## src/rtl/buffet_fill_agent.sv

```systemverilog
// buffet_fill_agent
//   Credit-driven fill engine upstream of a buffet. Streams a strided block of
//   elements from backing memory into the buffet fill port. A memory read is
//   issued only while a buffet credit is held; credits returned by the buffet
//   replenish the free-slot count. One job runs per start_i pulse.
//
// Ports
//   clk, reset_i                      clock, synchronous active-high reset
//   start_i, cfg_base_i,
//   cfg_stride_i, cfg_len_i           job launch (sampled in IDLE only)
//   busy_o, done_o                    job in progress / one-cycle completion pulse
//   credit_in, credit_valid_i,
//   credit_ready_o                    freed-slot return from the buffet
//   mem_req_addr_o, mem_req_valid_o,
//   mem_req_ready_i                   read request channel
//   mem_resp_data_i, mem_resp_valid_i,
//   mem_resp_ready_o                  in-order read response channel
//   push_data_o, push_data_valid_o,
//   push_data_ready_i                 buffet fill channel
//
// Optional build macro FILL_AGENT_PERF_EN adds:
//   stall_cnt_o   RUN cycles stalled on zero credits (cleared on accepted start)
//   credit_err_o  sticky flag, credit count had to be clamped at BUF_DEPTH
module buffet_fill_agent #(
  parameter int unsigned IDX_WIDTH       = 8,
  parameter int unsigned DATA_WIDTH      = 32,
  parameter int unsigned ADDR_WIDTH      = 32,
  parameter int unsigned BUF_DEPTH       = 16,
  parameter int unsigned MAX_OUTSTANDING = 4
) (
  input  logic                  clk,
  input  logic                  reset_i,
  input  logic                  start_i,
  input  logic [ADDR_WIDTH-1:0] cfg_base_i,
  input  logic [ADDR_WIDTH-1:0] cfg_stride_i,
  input  logic [IDX_WIDTH-1:0]  cfg_len_i,
  output logic                  busy_o,
  output logic                  done_o,
  input  logic [IDX_WIDTH-1:0]  credit_in,
  input  logic                  credit_valid_i,
  output logic                  credit_ready_o,
  output logic [ADDR_WIDTH-1:0] mem_req_addr_o,
  output logic                  mem_req_valid_o,
  input  logic                  mem_req_ready_i,
  input  logic [DATA_WIDTH-1:0] mem_resp_data_i,
  input  logic                  mem_resp_valid_i,
  output logic                  mem_resp_ready_o,
  output logic [DATA_WIDTH-1:0] push_data_o,
  output logic                  push_data_valid_o,
  input  logic                  push_data_ready_i
`ifdef FILL_AGENT_PERF_EN
  ,
  output logic [31:0]           stall_cnt_o,
  output logic                  credit_err_o
`endif
);

  localparam int unsigned PTR_W = $clog2(MAX_OUTSTANDING);
  localparam int unsigned CNT_W = PTR_W + 1;
  localparam int unsigned SUM_W = IDX_WIDTH + 1;

  typedef enum logic [1:0] {IDLE, RUN, DRAIN, DONE} state_t;

  state_t                state;
  state_t                state_next;

  logic [ADDR_WIDTH-1:0] addr;
  logic [ADDR_WIDTH-1:0] stride;
  logic [IDX_WIDTH-1:0]  len;
  logic [IDX_WIDTH-1:0]  issued;
  logic [IDX_WIDTH-1:0]  pushed;
  logic [IDX_WIDTH-1:0]  credits;
  logic [CNT_W-1:0]      outstanding;
  logic [CNT_W-1:0]      awaiting;
  logic                  req_valid;

  logic [DATA_WIDTH-1:0] fifo_mem [MAX_OUTSTANDING];
  logic [PTR_W-1:0]      wr_ptr;
  logic [PTR_W-1:0]      rd_ptr;
  logic [CNT_W-1:0]      fifo_count;

  logic                  start_accept;
  logic                  req_fire;
  logic                  push_fire;
  logic                  credit_fire;
  logic                  resp_accept;

  logic [SUM_W-1:0]      credit_sum;
  logic                  clamp;
  logic [IDX_WIDTH-1:0]  credits_n;
  logic [IDX_WIDTH-1:0]  issued_n;
  logic [IDX_WIDTH-1:0]  len_n;
  logic [CNT_W-1:0]      outstanding_n;
  logic                  req_valid_n;

  assign start_accept      = (state == IDLE) && start_i;
  assign req_fire          = req_valid && mem_req_ready_i;
  assign push_fire         = push_data_valid_o && push_data_ready_i;
  assign credit_ready_o    = !reset_i;
  assign credit_fire       = credit_valid_i && credit_ready_o;
  // Responses are only taken into the FIFO while a request of the current
  // job is still unanswered; stale data from before a reset is discarded.
  assign resp_accept       = mem_resp_valid_i && (awaiting != '0);

  assign mem_resp_ready_o  = 1'b1;
  assign mem_req_valid_o   = req_valid;
  assign mem_req_addr_o    = addr;
  assign push_data_valid_o = (fifo_count != '0);
  assign push_data_o       = fifo_mem[rd_ptr];

  always_ff @(posedge clk) begin
    if (reset_i) begin
      state <= IDLE;
    end else begin
      state <= state_next;
    end
  end

  always_comb begin
    state_next = state;
    busy_o     = 1'b0;
    done_o     = 1'b0;
    case (state)
      IDLE: begin
        if (start_i) begin
          state_next = (cfg_len_i == '0) ? DONE : RUN;
        end
      end
      RUN: begin
        busy_o = 1'b1;
        if (issued == len) begin
          state_next = DRAIN;
        end
      end
      DRAIN: begin
        busy_o = 1'b1;
        if ((pushed == len) && (fifo_count == '0)) begin
          state_next = DONE;
        end
      end
      DONE: begin
        done_o     = 1'b1;
        state_next = IDLE;
      end
      default: state_next = IDLE;
    endcase
  end

  // The request valid is registered, so it is derived from next-cycle counts.
  // While a request is stalled on mem_req_ready_i the inputs to this term can
  // only move in its favour, which keeps valid and address stable.
  always_comb begin
    credit_sum    = {1'b0, credits}
                  + (credit_fire ? {1'b0, credit_in} : '0)
                  - SUM_W'(req_fire);
    clamp         = (credit_sum > SUM_W'(BUF_DEPTH));
    credits_n     = clamp ? IDX_WIDTH'(BUF_DEPTH) : credit_sum[IDX_WIDTH-1:0];
    issued_n      = start_accept ? '0 : issued + IDX_WIDTH'(req_fire);
    len_n         = start_accept ? cfg_len_i : len;
    outstanding_n = outstanding + CNT_W'(req_fire) - CNT_W'(push_fire);
    req_valid_n   = (state_next == RUN)
                 && (credits_n != '0)
                 && (outstanding_n < CNT_W'(MAX_OUTSTANDING))
                 && (issued_n < len_n);
  end

  always_ff @(posedge clk) begin
    if (reset_i) begin
      credits     <= IDX_WIDTH'(BUF_DEPTH);
      issued      <= '0;
      pushed      <= '0;
      len         <= '0;
      outstanding <= '0;
      awaiting    <= '0;
      req_valid   <= 1'b0;
      addr        <= '0;
      stride      <= '0;
      wr_ptr      <= '0;
      rd_ptr      <= '0;
      fifo_count  <= '0;
    end else begin
      credits     <= credits_n;
      issued      <= issued_n;
      len         <= len_n;
      outstanding <= outstanding_n;
      req_valid   <= req_valid_n;
      awaiting    <= awaiting + CNT_W'(req_fire) - CNT_W'(resp_accept);
      if (start_accept) begin
        addr   <= cfg_base_i;
        stride <= cfg_stride_i;
        pushed <= '0;
      end else begin
        if (req_fire) begin
          addr <= addr + stride;
        end
        if (push_fire) begin
          pushed <= pushed + IDX_WIDTH'(1);
        end
      end
      if (resp_accept) begin
        wr_ptr <= wr_ptr + PTR_W'(1);
      end
      if (push_fire) begin
        rd_ptr <= rd_ptr + PTR_W'(1);
      end
      fifo_count <= fifo_count + CNT_W'(resp_accept) - CNT_W'(push_fire);
    end
  end

  always_ff @(posedge clk) begin
    if (resp_accept) begin
      fifo_mem[wr_ptr] <= mem_resp_data_i;
    end
  end

`ifdef FILL_AGENT_PERF_EN
  always_ff @(posedge clk) begin
    if (reset_i) begin
      stall_cnt_o  <= '0;
      credit_err_o <= 1'b0;
    end else begin
      if (start_accept) begin
        stall_cnt_o <= '0;
      end else if ((state == RUN) && (issued < len) && (credits == '0)) begin
        stall_cnt_o <= stall_cnt_o + 32'd1;
      end
      if (clamp) begin
        credit_err_o <= 1'b1;
      end
    end
  end
`endif

endmodule
```

## config.mk

```make
export PLATFORM = ihp-sg13g2
export DESIGN_NAME = buffet_fill_agent
export DESIGN_NICKNAME = d
export VERILOG_FILES = /design/src/rtl/buffet_fill_agent.sv
export SDC_FILE = /design/constraint.sdc
export NUM_CORES = 1
export LEC_CHECK = 0
export BUFFER_PORTS_ARGS = -buffer_cell sg13g2_buf_4
export CAP_MARGIN = 10
export CORE_ASPECT_RATIO = 0.9
export CORE_MARGIN = 30
export CORE_UTILIZATION = 39
export CTS_CLUSTER_SIZE = 7
export DETAILED_ROUTE_END_ITERATION = 10
export SLEW_MARGIN = 30
export SYNTH_ARGS = -nofsm -noshare
export SYNTH_HDL_FRONTEND = slang
export SYNTH_SLANG_ARGS = --single-unit
```

## constraint.sdc

```tcl
create_clock -name clk -period 3.9 [get_ports clk]
set_input_delay 0.585 -clock clk [delete_from_list [all_inputs] [get_ports clk]]
set_output_delay 0.585 -clock clk [all_outputs]
set_load 0.005 [all_outputs]
```

Word-level counts from Yosys, hierarchy flattened:

Memory sizes are Yosys's and may differ from the RTL's. A register that Yosys moved wholly into a read port is not among the register bits.
Index checks and enable logic that the tools add are counted.

* equality and inequality tests: 6
* order comparisons: 3
* reductions and logical operators: 19
* multiplexer cells: 17
* add/subtract/negate cells: 13

Operators with widths (count)
* 2-to-1 mux 32 bit: 2
* adder 32 bit: 1
* 2-to-1 mux 8 bit: 4
* equality test 8 bit: 2
* 2-to-1 mux 2 bit: 6
* adder 3 x 1 -> 3 bit: 3
* adder 8 x 8 -> 9 bit: 1
* greater-than comparator 9 x 5 -> 1 bit (second input constant): 1
* logical AND 1 bit: 9
* subtractor 3 x 1 -> 3 bit: 3
* subtractor 9 x 1 -> 9 bit: 1
* adder 8 x 1 -> 8 bit: 1
* adder 8 x 1 -> 8 bit (second input constant): 1
* logical NOT 8 bit: 1
* less-than comparator 8 bit: 1
* case mux 2 bit (4 select lines): 1
* nonzero test 8 bit: 1
* nonzero test 3 bit: 2
* adder 2 x 1 -> 2 bit (second input constant): 2
* equality test 2 x 1 -> 1 bit (second input constant): 2
* equality test 2 bit (second input constant): 2
* 2-to-1 mux 1 bit: 4
* OR reduction 2 bit: 2
* logical NOT 3 bit: 1
* other kinds (4): 4

* output and inout port bits: 70
* bits in writable memories: 128
* bits in registers: 112
* memories kept: 1
* input port bits: 119

Memory list
* fifo_mem: depth 4, bits a word 32, rd ports 1, clocked after memory_dff 1, wr ports 1, RTL line 77 `logic [DATA_WIDTH-1:0] fifo_mem [MAX_OUTSTANDING];`

Depth between registers and ports, before layout:

Gate-level depths: netlist of run 1.

* depth after elaboration: 11
* gate-level depth with buffers: 14
* gate-level depth less buffers: 11

Worst setup path after synthesis of run 1:

No wires, ideal clock.

* kind: input -> register
* from: input mem_req_ready_i
* to: register req_valid (netlist: mem_req_valid_o)
* path slack: 1.652 ns
* data required time: 3.761 ns
* stages: 13
* library setup time: 0.139 ns
* data arrival time: 2.109 ns
* path buffers: 2
* cell sequence: nand2_1 > buf_1 > nand3_1 > a221oi_1 > buf_1 > a22oi_1 > o21ai_1 > a21o_1 > a21oi_1 > a21o_1 > a221oi_1 > a221oi_1 > a221oi_1

* longest elaborated chain between the ends: 8

RTL lines
* start, declared: RTL line 44 `input logic mem_req_ready_i,`
* logical AND 1 bit (*): RTL line 97 `assign req_fire = req_valid && mem_req_ready_i;`
* subtractor 9 x 1 -> 9 bit: RTL line 155 `- SUM_W'(req_fire);`
* greater-than comparator 9 x 5 -> 1 bit: RTL line 156 `clamp = (credit_sum > SUM_W'(BUF_DEPTH));`
* 2-to-1 mux 8 bit: RTL line 157 `credits_n = clamp ? IDX_WIDTH'(BUF_DEPTH) : credit_sum[IDX_WIDTH-1:0];`
* nonzero test 8 bit: RTL line 162 `&& (credits_n != '0)`
* logical AND 1 bit: RTL line 162
* logical AND 1 bit: RTL line 163 `&& (outstanding_n < CNT_W'(MAX_OUTSTANDING))`
* logical AND 1 bit (*): RTL line 164 `&& (issued_n < len_n);`
* end signal, assigned: RTL line 186 `req_valid <= req_valid_n;`
* end, declared: RTL line 75 `logic req_valid;`

Every way passes the cells marked *; elsewhere a longest branch is shown, timed or not.
A chain may end at the register's enable or synchronous reset.

Final worst setup path of run 1:

* from: register stride[0]
* to: register addr[23] (netlist: mem_req_addr_o[23])

* longest elaborated chain between the ends: 3

RTL lines
* start, declared: RTL line 68 `logic [ADDR_WIDTH-1:0] stride;`
* start signal, assigned: RTL line 190 `stride <= cfg_stride_i;`
* adder 32 bit: RTL line 194 `addr <= addr + stride;`
* 2-to-1 mux 32 bit: RTL line 193 `if (req_fire) begin`
* 2-to-1 mux 32 bit: RTL line 188 `if (start_accept) begin`
* end signal, assigned: RTL line 189 `addr <= cfg_base_i;`
* end signal, assigned: RTL line 194
* end, declared: RTL line 67 `logic [ADDR_WIDTH-1:0] addr;`

No other way between the ends. The select of a mux whose other input is x is not followed.

==> results by group, run 1 <==
Route
  – Initial DRC count: 418
  – Post-route DRC: 0
  – ANT nets after route: 0
  – DR WL/cell: 28.1 um
  – Vias/cell: 5.77
  – Vias: 10700
  – Wirelength, routed: 52000 um
  – Drt first pass iters: 4

Finish
  – N_diodes: 0
  – Share of cells above drive strength 1: 13.0%
  – Nets: 1961
  – P&R area growth vs syn: 25.6%
  – Filler cells: 3468

Clock tree
  – Clock sink total: 239
  – CTS tree: done
  – Longest Clk Path Bufs: 3
  – Post-CTS Setup Repair Bufs: 0
  – Clock slew at reported path FFs: 0.03 ns
  – Hold_buf cts: 0
  – Root buffer cell: buf_8
  – CTS Buf Count: 44
  – PostCTS Resize Cnt: 0
  – Later-pin clock latency in the skew report: 0.31 ns
  – H-tree depth: 3

Critical path
  – Crit-path cells: a22oi_1, o21ai_1, nand3_1, a21o_2, a221oi_1, nand3b_1, and4_1, a22oi_1, nor4_2, mux2_1, nand3_1
  – CP max stage delay: 0.38 ns
  – Setup CP Type: flip-flop to flip-flop
  – CP delay by family, top: compound AO/OA/AOI/OAI gates
  – CP required: 4.08 ns
  – CP Launch Type: flip-flop
  – Bufs and invs on worst path: 0
  – CP Max Fanout: 6
  – Critical path capture point type: flip-flop
  – Crit path DAT: 2.72 ns
  – Worst path slowest cell: a221oi_1

Power
  – Lkg Pwr: 2140 nW
  – Power per Cell Area: 278 nW/um^2
  – Peak supply drop: 0.00545 V
  – Tot Pwr: 8.56 mW

Status
  – Status: finished, final reports clean

Global routing
  – Largest net degree at the start of global routing: 9
  – First-pass GRT wire length: 79100 um
  – Initial antenna violation count: 0
  – Gr ovfl total: 0
  – Total track usage: 6.88%
  – Vias in the first global route: 11500

Floorplanning
  – Core box area: 61900 um^2
  – Die width: 324 um
  – Die ar.: 96700 um^2
  – Io pins: 189
  – # rows: 62
  – Initial Util: 39.7%
  – Tap cells: 0
  – Die height: 298 um

Place
  – DP HPWL: 41500 um
  – GPL Wtd Cong: 0.547
  – Post-place setup slack: 1.08 ns
  – # port buffers: 187

Synth
  – Synthesized area per cell: 17.5 um^2
  – Sequential element share of the synthesized area: 47.7%
  – YS warnings: 1
  – Synth Register Bits: 239
  – Synth Instances: 1400
  – Synth Cell Area: 24500 um^2
  – Post-synth cell types: 33

STA
  – Setup tns final: 0 ns
  – Worst slew margin: 69.8%
  – Final hold violation count: 0
  – Setup slack after layout: 1.36 ns
  – Final setup viols: 0
  – F_max: 0.394 GHz
  – Fin. max-slew vios: 0
  – Number of max-fanout violations in the final report: 0
  – Final Cycle Share: 65.1%
  – Fin crit period: 2.54 ns
  – Skew final: 0.0128 ns
  – Worst-margin pin slew: 0.758 ns
  – RSZ-0062 raised after global routing: false

Hold path
  – Hold WC Path Type: flip-flop to flip-flop

Job
  – Max cap viols: 0
## state kept, by name, indices dropped and copies added, names as in the netlist, named ones only
name             cells
mem_req_valid_o      1
len                  8
fifo_mem           128
outstanding          3
stride              32
issued               8
rd_ptr               2
state                2
pushed               8
wr_ptr               2
fifo_count           3
credits              5
awaiting             3
mem_req_addr_o      32
## cell type report
class                           count  area, um^2  area share, %
Sequential cell                   239       11700           38.0
Inverter                           45         245          0.795
Tie cell                          240        1740           5.65
Timing Repair Buffer              274        3350           10.9
Clock inverter                      1        5.44         0.0177
Multi-Input combinational cell    998       11700           38.0
Clock buffer                       50        2070           6.72
## path summary, 6_finish.rpt
kind,start,slack [ns],cells after the start,end
worst min-delay path,fifo_mem[0][0],0.31,1,fifo_mem[0][0]
worst max register to register,stride[0],1.36,11,mem_req_addr_o[23]
worst min register to register,fifo_mem[0][0],0.31,1,fifo_mem[0][0]
worst max-delay path,stride[0],1.36,11,mem_req_addr_o[23]
## cells in the mapped netlist (all sizes together)
| cell | count | area, um^2 |
|---|---|---|
| xor2 | 34 | 494 |
| mux2 | 134 | 2430 |
| nand4 | 17 | 185 |
| inv | 45 | 245 |
| and4 | 8 | 116 |
| a21oi | 86 | 780 |
| nor4 | 17 | 207 |
| a221oi | 17 | 247 |
| and2 | 19 | 172 |
| or3 | 6 | 76.2 |
| o21ai | 70 | 635 |
| a21o | 17 | 218 |
| nor2 | 132 | 958 |
| mux4 | 32 | 1220 |
| tiehi | 1 | 7.26 |
| a22oi | 17 | 184 |
| or4 | 3 | 43.5 |
| nand3b | 22 | 279 |
| and3 | 10 | 127 |
| nand3 | 40 | 363 |
| or2 | 21 | 191 |
| dfrbpq | 239 | 11700 |
| nor2b | 13 | 118 |
| xnor2 | 65 | 943 |
| nor3 | 56 | 508 |
| nand2b | 14 | 127 |
| buf | 117 | 876 |
| nand2 | 148 | 1080 |
## cell families (layout without fill, tap and decap cells)
logic type	count (synthesis)	in the layout	share of synthesized area [%]
buf+inv	162	370	4.57
compound gates	207	207	8.41
flops	239	239	47.7
other cells	1	240	0.0296
mux	166	166	14.9
xor+xnor	99	99	5.86
simple gates	526	526	18.5
## cells in the final DEF (no fill, tap or decap), types with 15 or more instances in the layout
master / count
buf_16: 41
mux4_1: 32
o21ai_1: 70
nand3_1: 40
dfrbpq_1: 239
xor2_1: 34
nand4_1: 17
inv_1: 46
nor4_1: 15
buf_1: 87
tiehi: 240
and2_1: 19
nand3b_1: 22
or2_1: 21
xnor2_1: 65
a221oi_1: 17
buf_4: 187
a21o_1: 16
mux2_1: 134
nand2_1: 147
a21oi_1: 86
nor3_1: 56
a22oi_1: 17
nor2_1: 132
## metal layers
layer,vias up,global-route usage [%],wire length [um]
Metal2,4788,15.6,26200
Metal1,5717,-,-
Metal4,2,0.00875,668
Metal3,144,12.2,25100
Metal5,-,0,3
## power breakdown
group | total (mW) | internal (mW) | switching, mW
Sequential | 4.23 | 3.99 | 0.241
Clock | 2.49 | 1.69 | 0.804
Combinational | 1.84 | 1.07 | 0.768
## metrics by stage
step / instances / utilization, % / hold slack [ns] / instance area [um^2]
after floorplan: 1639 / - / 0.287 / 26300
after global placement: 1796 / 46.5 / 0.293 / 28700
after detailed placement: 1796 / 46.5 / 0.309 / 28700
after CTS: 1847 / 49.8 / 0.318 / 30800
after global routing: 1847 / 49.8 / 0.322 / 30800
final: 1847 / 49.8 / 0.315 / 30800
Power figures use the tool's default switching activity.
==> run 2: changes to the inputs <==
==> constraint.sdc (replaced) <==
create_clock -name clk -period 2.2 [get_ports clk]
set_input_delay 0.33 -clock clk [delete_from_list [all_inputs] [get_ports clk]]
set_output_delay 0.33 -clock clk [all_outputs]
set_load 0.005 [all_outputs]
==> results by group, run 2 (same netlist as run 1, synthesis figures left out) <==
Status
  – Status: finished, final reports clean

Critical path
  – Crit-path cells: buf_1, a221oi_1, nor4_2, or4_1, a21oi_2, or2_1, a21oi_2, o21ai_1, mux2_1, xnor2_1, o21ai_1
  – CP max stage delay: 0.25 ns (-0.13 ns)
  – Worst path slowest cell: o21ai_1
  – Crit path DAT: 2.27 ns (-0.45 ns)
  – CP Launch Type: flip-flop
  – CP delay by family, top: compound AO/OA/AOI/OAI gates
  – R2R cell count: 11 (unchanged)
  – Critical path capture point type: flip-flop
  – RR Startpoint: mem_req_addr_o[16]
  – Worst flop-to-flop path endpoint: mem_req_addr_o[31]
  – Setup crit start: mem_req_addr_o[16]
  – Worst Setup EP: mem_req_addr_o[31]
  – Bufs and invs on worst path: 1 (+1)
  – Setup CP Type: flip-flop to flip-flop
  – CP required: 2.38 ns (-1.70 ns)
  – Reg2Reg Setup Slack: 0.11 ns (-1.25 ns)
  – Instance count on the critical path: 11 (unchanged)
  – CP Max Fanout: 8 (+2)

Clock tree
  – Clock sink total: 239 (unchanged)
  – CTS Buf Count: 44 (unchanged)
  – Longest Clk Path Bufs: 3 (unchanged)
  – Root buffer cell: buf_8
  – Later-pin clock latency in the skew report: 0.31 ns (about the same)
  – CTS tree: done
  – Clock slew at reported path FFs: 0.03 ns (about the same)
  – H-tree depth: 3 (unchanged)

Place
  – # port buffers: 187 (unchanged)
  – Cell Area, Placed: 29000 um^2 (+0.75%)
  – GPL Wtd Cong: 0.543 (-0.80%)
  – DP HPWL: 42800 um (+3.2%)
  – Post-place setup slack: -0.0539 ns (-1.13 ns)

Floorplanning
  – Die width: 324 um (unchanged)
  – # rows: 62 (unchanged)
  – Tap cells: 0 (unchanged)
  – Io pins: 189 (unchanged)
  – Core box area: 61900 um^2 (unchanged)
  – Die height: 298 um (unchanged)
  – Die ar.: 96700 um^2 (unchanged)
  – Initial Util: 39.7% (unchanged)

Global routing
  – Total track usage: 7.03% (+0.15 points)
  – Vias in the first global route: 11500 (+0.50%)
  – First-pass GRT wire length: 80500 um (+1.7%)
  – Initial antenna violation count: 0 (unchanged)
  – Gr ovfl total: 0 (unchanged)
  – Largest net degree at the start of global routing: 9 (unchanged)

Route
  – Initial DRC count: 453 (+8.4%)
  – ANT nets after route: 0 (unchanged)
  – DR WL/cell: 28.4 um (+0.91%)
  – Wl on Metal2: 27100 um (+3.3%)
  – Post-route DRC: 0 (unchanged)
  – Top Layer Used: Metal5
  – Wirelength, routed: 53400 um (+2.7%)
  – Routed wl Metal4: 681 um (+1.9%)
  – Routed wl Metal3: 25600 um (+1.9%)
  – Vias: 10800 (+1.8%)
  – Drt first pass iters: 4 (unchanged)
  – Vias/cell: 5.77 (about the same)

STA
  – Number of max-fanout violations in the final report: 0 (unchanged)
  – Fin crit period: 2.09 ns (-0.447 ns)
  – RSZ-0062 raised after global routing: true
  – Fin. max-slew vios: 0 (unchanged)
  – Worst slew margin: 81.0% (+11 points)
  – Worst-margin pin slew: 0.475 ns (-0.282 ns)
  – Final hold violation count: 0 (unchanged)
  – Setup slack after layout: 0.107 ns (-1.25 ns)
  – Skew final: 0.00887 ns (-0.00397 ns)
  – F_max: 0.478 GHz (+21%)
  – Final Cycle Share: 95.1% (+30 points)
  – Final setup viols: 0 (unchanged)

Power
  – Lkg Pwr: 2120 nW (-0.81%)
  – Power per Cell Area: 490 nW/um^2 (+76%)
  – Peak supply drop: 0.0128 V (+130%)

Job
  – Max cap viols: 0 (unchanged)

Finish
  – Commonest non-fill, non-tap cell in the layout: tiehi
  – Design area: 31100 um^2 (+0.91%)
  – Largest register FFs: 128 (unchanged)
  – N_diodes: 0 (unchanged)
  – Largest Register: fifo_mem
  – P&R area growth vs syn: 26.7%
  – Nets: 1993 (+1.6%)
  – Share of cells above drive strength 1: 13.6% (+0.52 points)
  – Most frequent cells in the layout: tiehi, dfrbpq_1, buf_4

Hold path
  – Hold WC Path Type: input port to flip-flop
[run 2: metrics by stage]
stage               setup TNS (ns)  instances  power, mW  hold slack, ns  util [%]
floorplan                        0       1639       9.50           0.287         -
global placement           -0.0635       1824       10.8           0.304      46.8
detailed placement         -0.0539       1824       10.9           0.310      46.8
CTS                              0       1877       15.4           0.150      50.2
global route               -0.0346       1879       15.9           0.137      50.3
finish                           0       1879       15.2           0.192      50.3
[run 2: metal layers]
metal	vias to the layer above	track usage, %
Metal5	-	0
Metal4	4	0
Metal3	141	12.5
Metal2	4930	15.9
Metal1	5771	-
[run 2: how the worst min path moves through the flow]
stage	start	to	slack, ns	cells past startpoint
final	cfg_stride_i[10]	stride[10]	0.19	3
after global routing	cfg_stride_i[10]	stride[10]	0.14	3
after CTS	cfg_stride_i[12]	stride[12]	0.15	3
after detailed placement	fifo_mem[2][22]	fifo_mem[2][22]	0.31	1
after global placement	awaiting[2]	awaiting[2]	0.30	2
after floorplan	stride[31]	stride[31]	0.29	2
[run 2: worst register-to-register path: cells and delay by family (launching register included)]
family,cells,stage delay [ns]
compound gates,5,0.76
xor+xnor,1,0.10
buf+inv,1,0.17
flops,1,0.20
mux,1,0.23
simple gates,3,0.51
[run 2: final cells by class]
type	count	area [um^2]
Timing Repair Buffer	306	3600
Clock buffer	50	2070
Inverter	45	245
Sequential cell	239	11700
Multi-Input combinational cell	998	11700
Fill cell	3479	30800
Tie cell	240	1740
Clock inverter	1	5.44
[run 2: repair_timing]
item,4_1_cts,5_1_grt
gates resized for setup,1,3
setup endpoints to repair,1,6
pin swaps,2,6
setup buffers,2,2
hold buffers,0,0
[run 2: report_power, final]
group	internal [mW]	switching (mW)
logic	1.91	1.41
clock network	2.99	1.42
registers	7.07	0.420
total	12.0	3.25
==> run 3: changes to the inputs <==
--- a/config.mk
+++ b/config.mk
@@ -12,6 +12,7 @@
 export CORE_UTILIZATION = 39
 export CTS_CLUSTER_SIZE = 7
 export DETAILED_ROUTE_END_ITERATION = 10
+export GPL_TIMING_DRIVEN = 0
 export SLEW_MARGIN = 30
 export SYNTH_ARGS = -nofsm -noshare
 export SYNTH_HDL_FRONTEND = slang
==> results by group, run 3 (same netlist as run 1, synthesis figures left out) <==
Route
  – Initial DRC count: 539 (+19%)
  – Vias/cell: 5.81 (+0.65%)
  – Vias: 11400 (+5.4%)
  – Post-route DRC: 0 (unchanged)
  – ANT nets after route: 0 (unchanged)
  – DR WL/cell: 29.8 um (+5.1%)
  – Wirelength, routed: 58700 um (+10%)
  – Drt first pass iters: 5 (+1)

Critical path
  – Crit-path cells: a22oi_1, o21ai_1, buf_1, buf_1, buf_1, buf_1, buf_1, buf_1, buf_1, buf_1, buf_1, a221oi_1, a21oi_2, o21ai_1, o21ai_1, xor2_1, nand2_1, xnor2_1, nor2_1, nor3_1
  – Crit path DAT: 2.47 ns (+0.20 ns)
  – CP dominant cell by count: buf_1
  – CP Launch Type: flip-flop
  – Worst path slowest cell: a221oi_1
  – CP max stage delay: 0.27 ns (+0.02 ns)
  – CP delay by family, top: compound AO/OA/AOI/OAI gates
  – Setup CP Type: flip-flop to flip-flop
  – CP required: 2.37 ns (about the same)
  – CP Max Fanout: 4 (-4)
  – Critical path capture point type: flip-flop
  – Bufs and invs on worst path: 9 (+8)

Finish
  – Design area: 32000 um^2 (+2.8%)
  – Share of cells above drive strength 1: 14.5% (+0.97 points)
  – Largest Register: fifo_mem
  – Nets: 2081 (+4.4%)
  – Filler cells: 3449 (-0.86%)
  – Util after Layout: 51.7% (+1.4 points)
  – Non-filler cells, final: 1967 (+4.7%)
  – N_diodes: 0 (unchanged)
  – P&R area growth vs syn: 30.3%
  – Largest register FFs: 128 (unchanged)
  – Most frequent cells in the layout: tiehi, dfrbpq_1, buf_1
  – Commonest non-fill, non-tap cell in the layout: tiehi

Clock tree
  – CTS tree: done
  – Hold_buf cts: 0 (unchanged)
  – H-tree depth: 3 (unchanged)
  – Clock sink total: 239 (unchanged)
  – CTS Buf Count: 44 (unchanged)
  – Longest Clk Path Bufs: 3 (unchanged)
  – Later-pin clock latency in the skew report: 0.31 ns (about the same)
  – Root buffer cell: buf_8
  – Clock slew at reported path FFs: 0.03 ns (about the same)

Global routing
  – Total track usage: 7.72% (+0.69 points)
  – Gr ovfl total: 0 (unchanged)
  – Initial antenna violation count: 0 (unchanged)
  – First-pass GRT wire length: 86800 um (+7.9%)
  – Vias in the first global route: 12000 (+4.0%)
  – Largest net degree at the start of global routing: 9 (unchanged)

STA
  – Worst-margin pin slew: 0.460 ns (-0.0154 ns)
  – Final hold violation count: 0 (unchanged)
  – Final Cycle Share: 104% (+9.1 points)
  – Final setup viols: 3 (+3)
  – RSZ-0062 raised after global routing: true
  – Worst slew margin: 81.7% (+0.61 points)
  – Fin crit period: 2.29 ns (+0.201 ns)
  – Setup slack after layout: -0.0946 ns (-0.201 ns)
  – Skew final: 0.00782 ns (-0.00105 ns)
  – F_max: 0.436 GHz (-8.8%)
  – Fin. max-slew vios: 0 (unchanged)
  – Number of max-fanout violations in the final report: 0 (unchanged)

Floorplanning
  – Tap cells: 0 (unchanged)
  – Die width: 324 um (unchanged)
  – Initial Util: 39.7% (unchanged)
  – Core box area: 61900 um^2 (unchanged)
  – Die ar.: 96700 um^2 (unchanged)
  – Io pins: 189 (unchanged)
  – # rows: 62 (unchanged)
  – Die height: 298 um (unchanged)

Status
  – Failing checks: setup timing
  – Status: finished with violations

Power
  – Lkg Pwr: 2070 nW (-2.2%)
  – Peak supply drop: 0.00932 V (-27%)
  – Power per Cell Area: 484 nW/um^2 (-1.2%)

Place
  – DP HPWL: 46600 um (+8.7%)
  – GPL Wtd Cong: 0.535 (-1.5%)
  – # port buffers: 183 (-2.1%)
  – Cell Area, Placed: 29400 um^2 (+1.5%)
  – Cells after DPL: 1885 (+3.3%)

Hold path
  – Hold WC Path Type: input port to flip-flop

Job
  – Max cap viols: 0 (unchanged)
[run 3: final timing paths]
| path | start | depth (start not counted) | slack, ns | end |
|---|---|---|---|---|
| setup / recovery | mem_req_addr_o[0] | 20 | -0.09 | mem_req_addr_o[6] |
| hold / removal | cfg_stride_i[7] | 3 | 0.19 | stride[7] |
| setup reg to reg | mem_req_addr_o[0] | 20 | -0.09 | mem_req_addr_o[6] |
| hold reg to reg | fifo_mem[0][14] | 1 | 0.31 | fifo_mem[0][14] |
[run 3: area by class of cell]
type	count	area, um^2	area share, %
multi-input combinational	998	11800	37.0
sequential	239	11700	36.6
timing repair buffer	285	3500	10.9
clock buffer	50	2070	6.48
tie	240	1740	5.45
buffer	109	851	2.66
inverter	45	247	0.771
clock inverter	1	5.44	0.0170
[run 3: tightest hold or removal path: stages]
cell     delay, ns
buf_4         0.06
nand2_1       0.03
a21oi_1       0.05
[run 3: per-stage QoR]
| stage | TNS [ns] | power [mW] | hold WS (ns) | setup slack (ns) |
|---|---|---|---|---|
| 4_1_cts | -0.0182 | 15.5 | 0.151 | -0.0182 |
| 3_3_place_gp | -2.05 | 10.8 | 0.300 | -0.285 |
| 6_report | -0.133 | 15.5 | 0.186 | -0.0946 |
| 5_1_grt | -1.07 | 16.1 | 0.140 | -0.253 |
| 2_1_floorplan | 0 | 9.50 | 0.287 | 0.207 |
| 3_5_place_dp | -3.59 | 11.0 | 0.308 | -0.381 |
[run 3: what timing repair did]
item,in CTS,in global routing
gates resized for setup,14,35
setup buffers,16,23
endpoints found under the setup margin,15,16
pin swaps,15,25
[run 3: routing by layer]
layer	track usage (%)	wire length [um]
Metal4	0.0962	1620
Metal2	17.6	29100
Metal3	13.4	27700
Metal5	0.119	280
[run 3: where the power goes]
| group | switching (mW) | total [mW] | internal (mW) |
|---|---|---|---|
| Clock | 1.42 | 4.42 | 2.99 |
| Combinational | 1.62 | 3.63 | 2.01 |
| Sequential | 0.348 | 7.42 | 7.07 |
| Total | 3.39 | 15.5 | 12.1 |
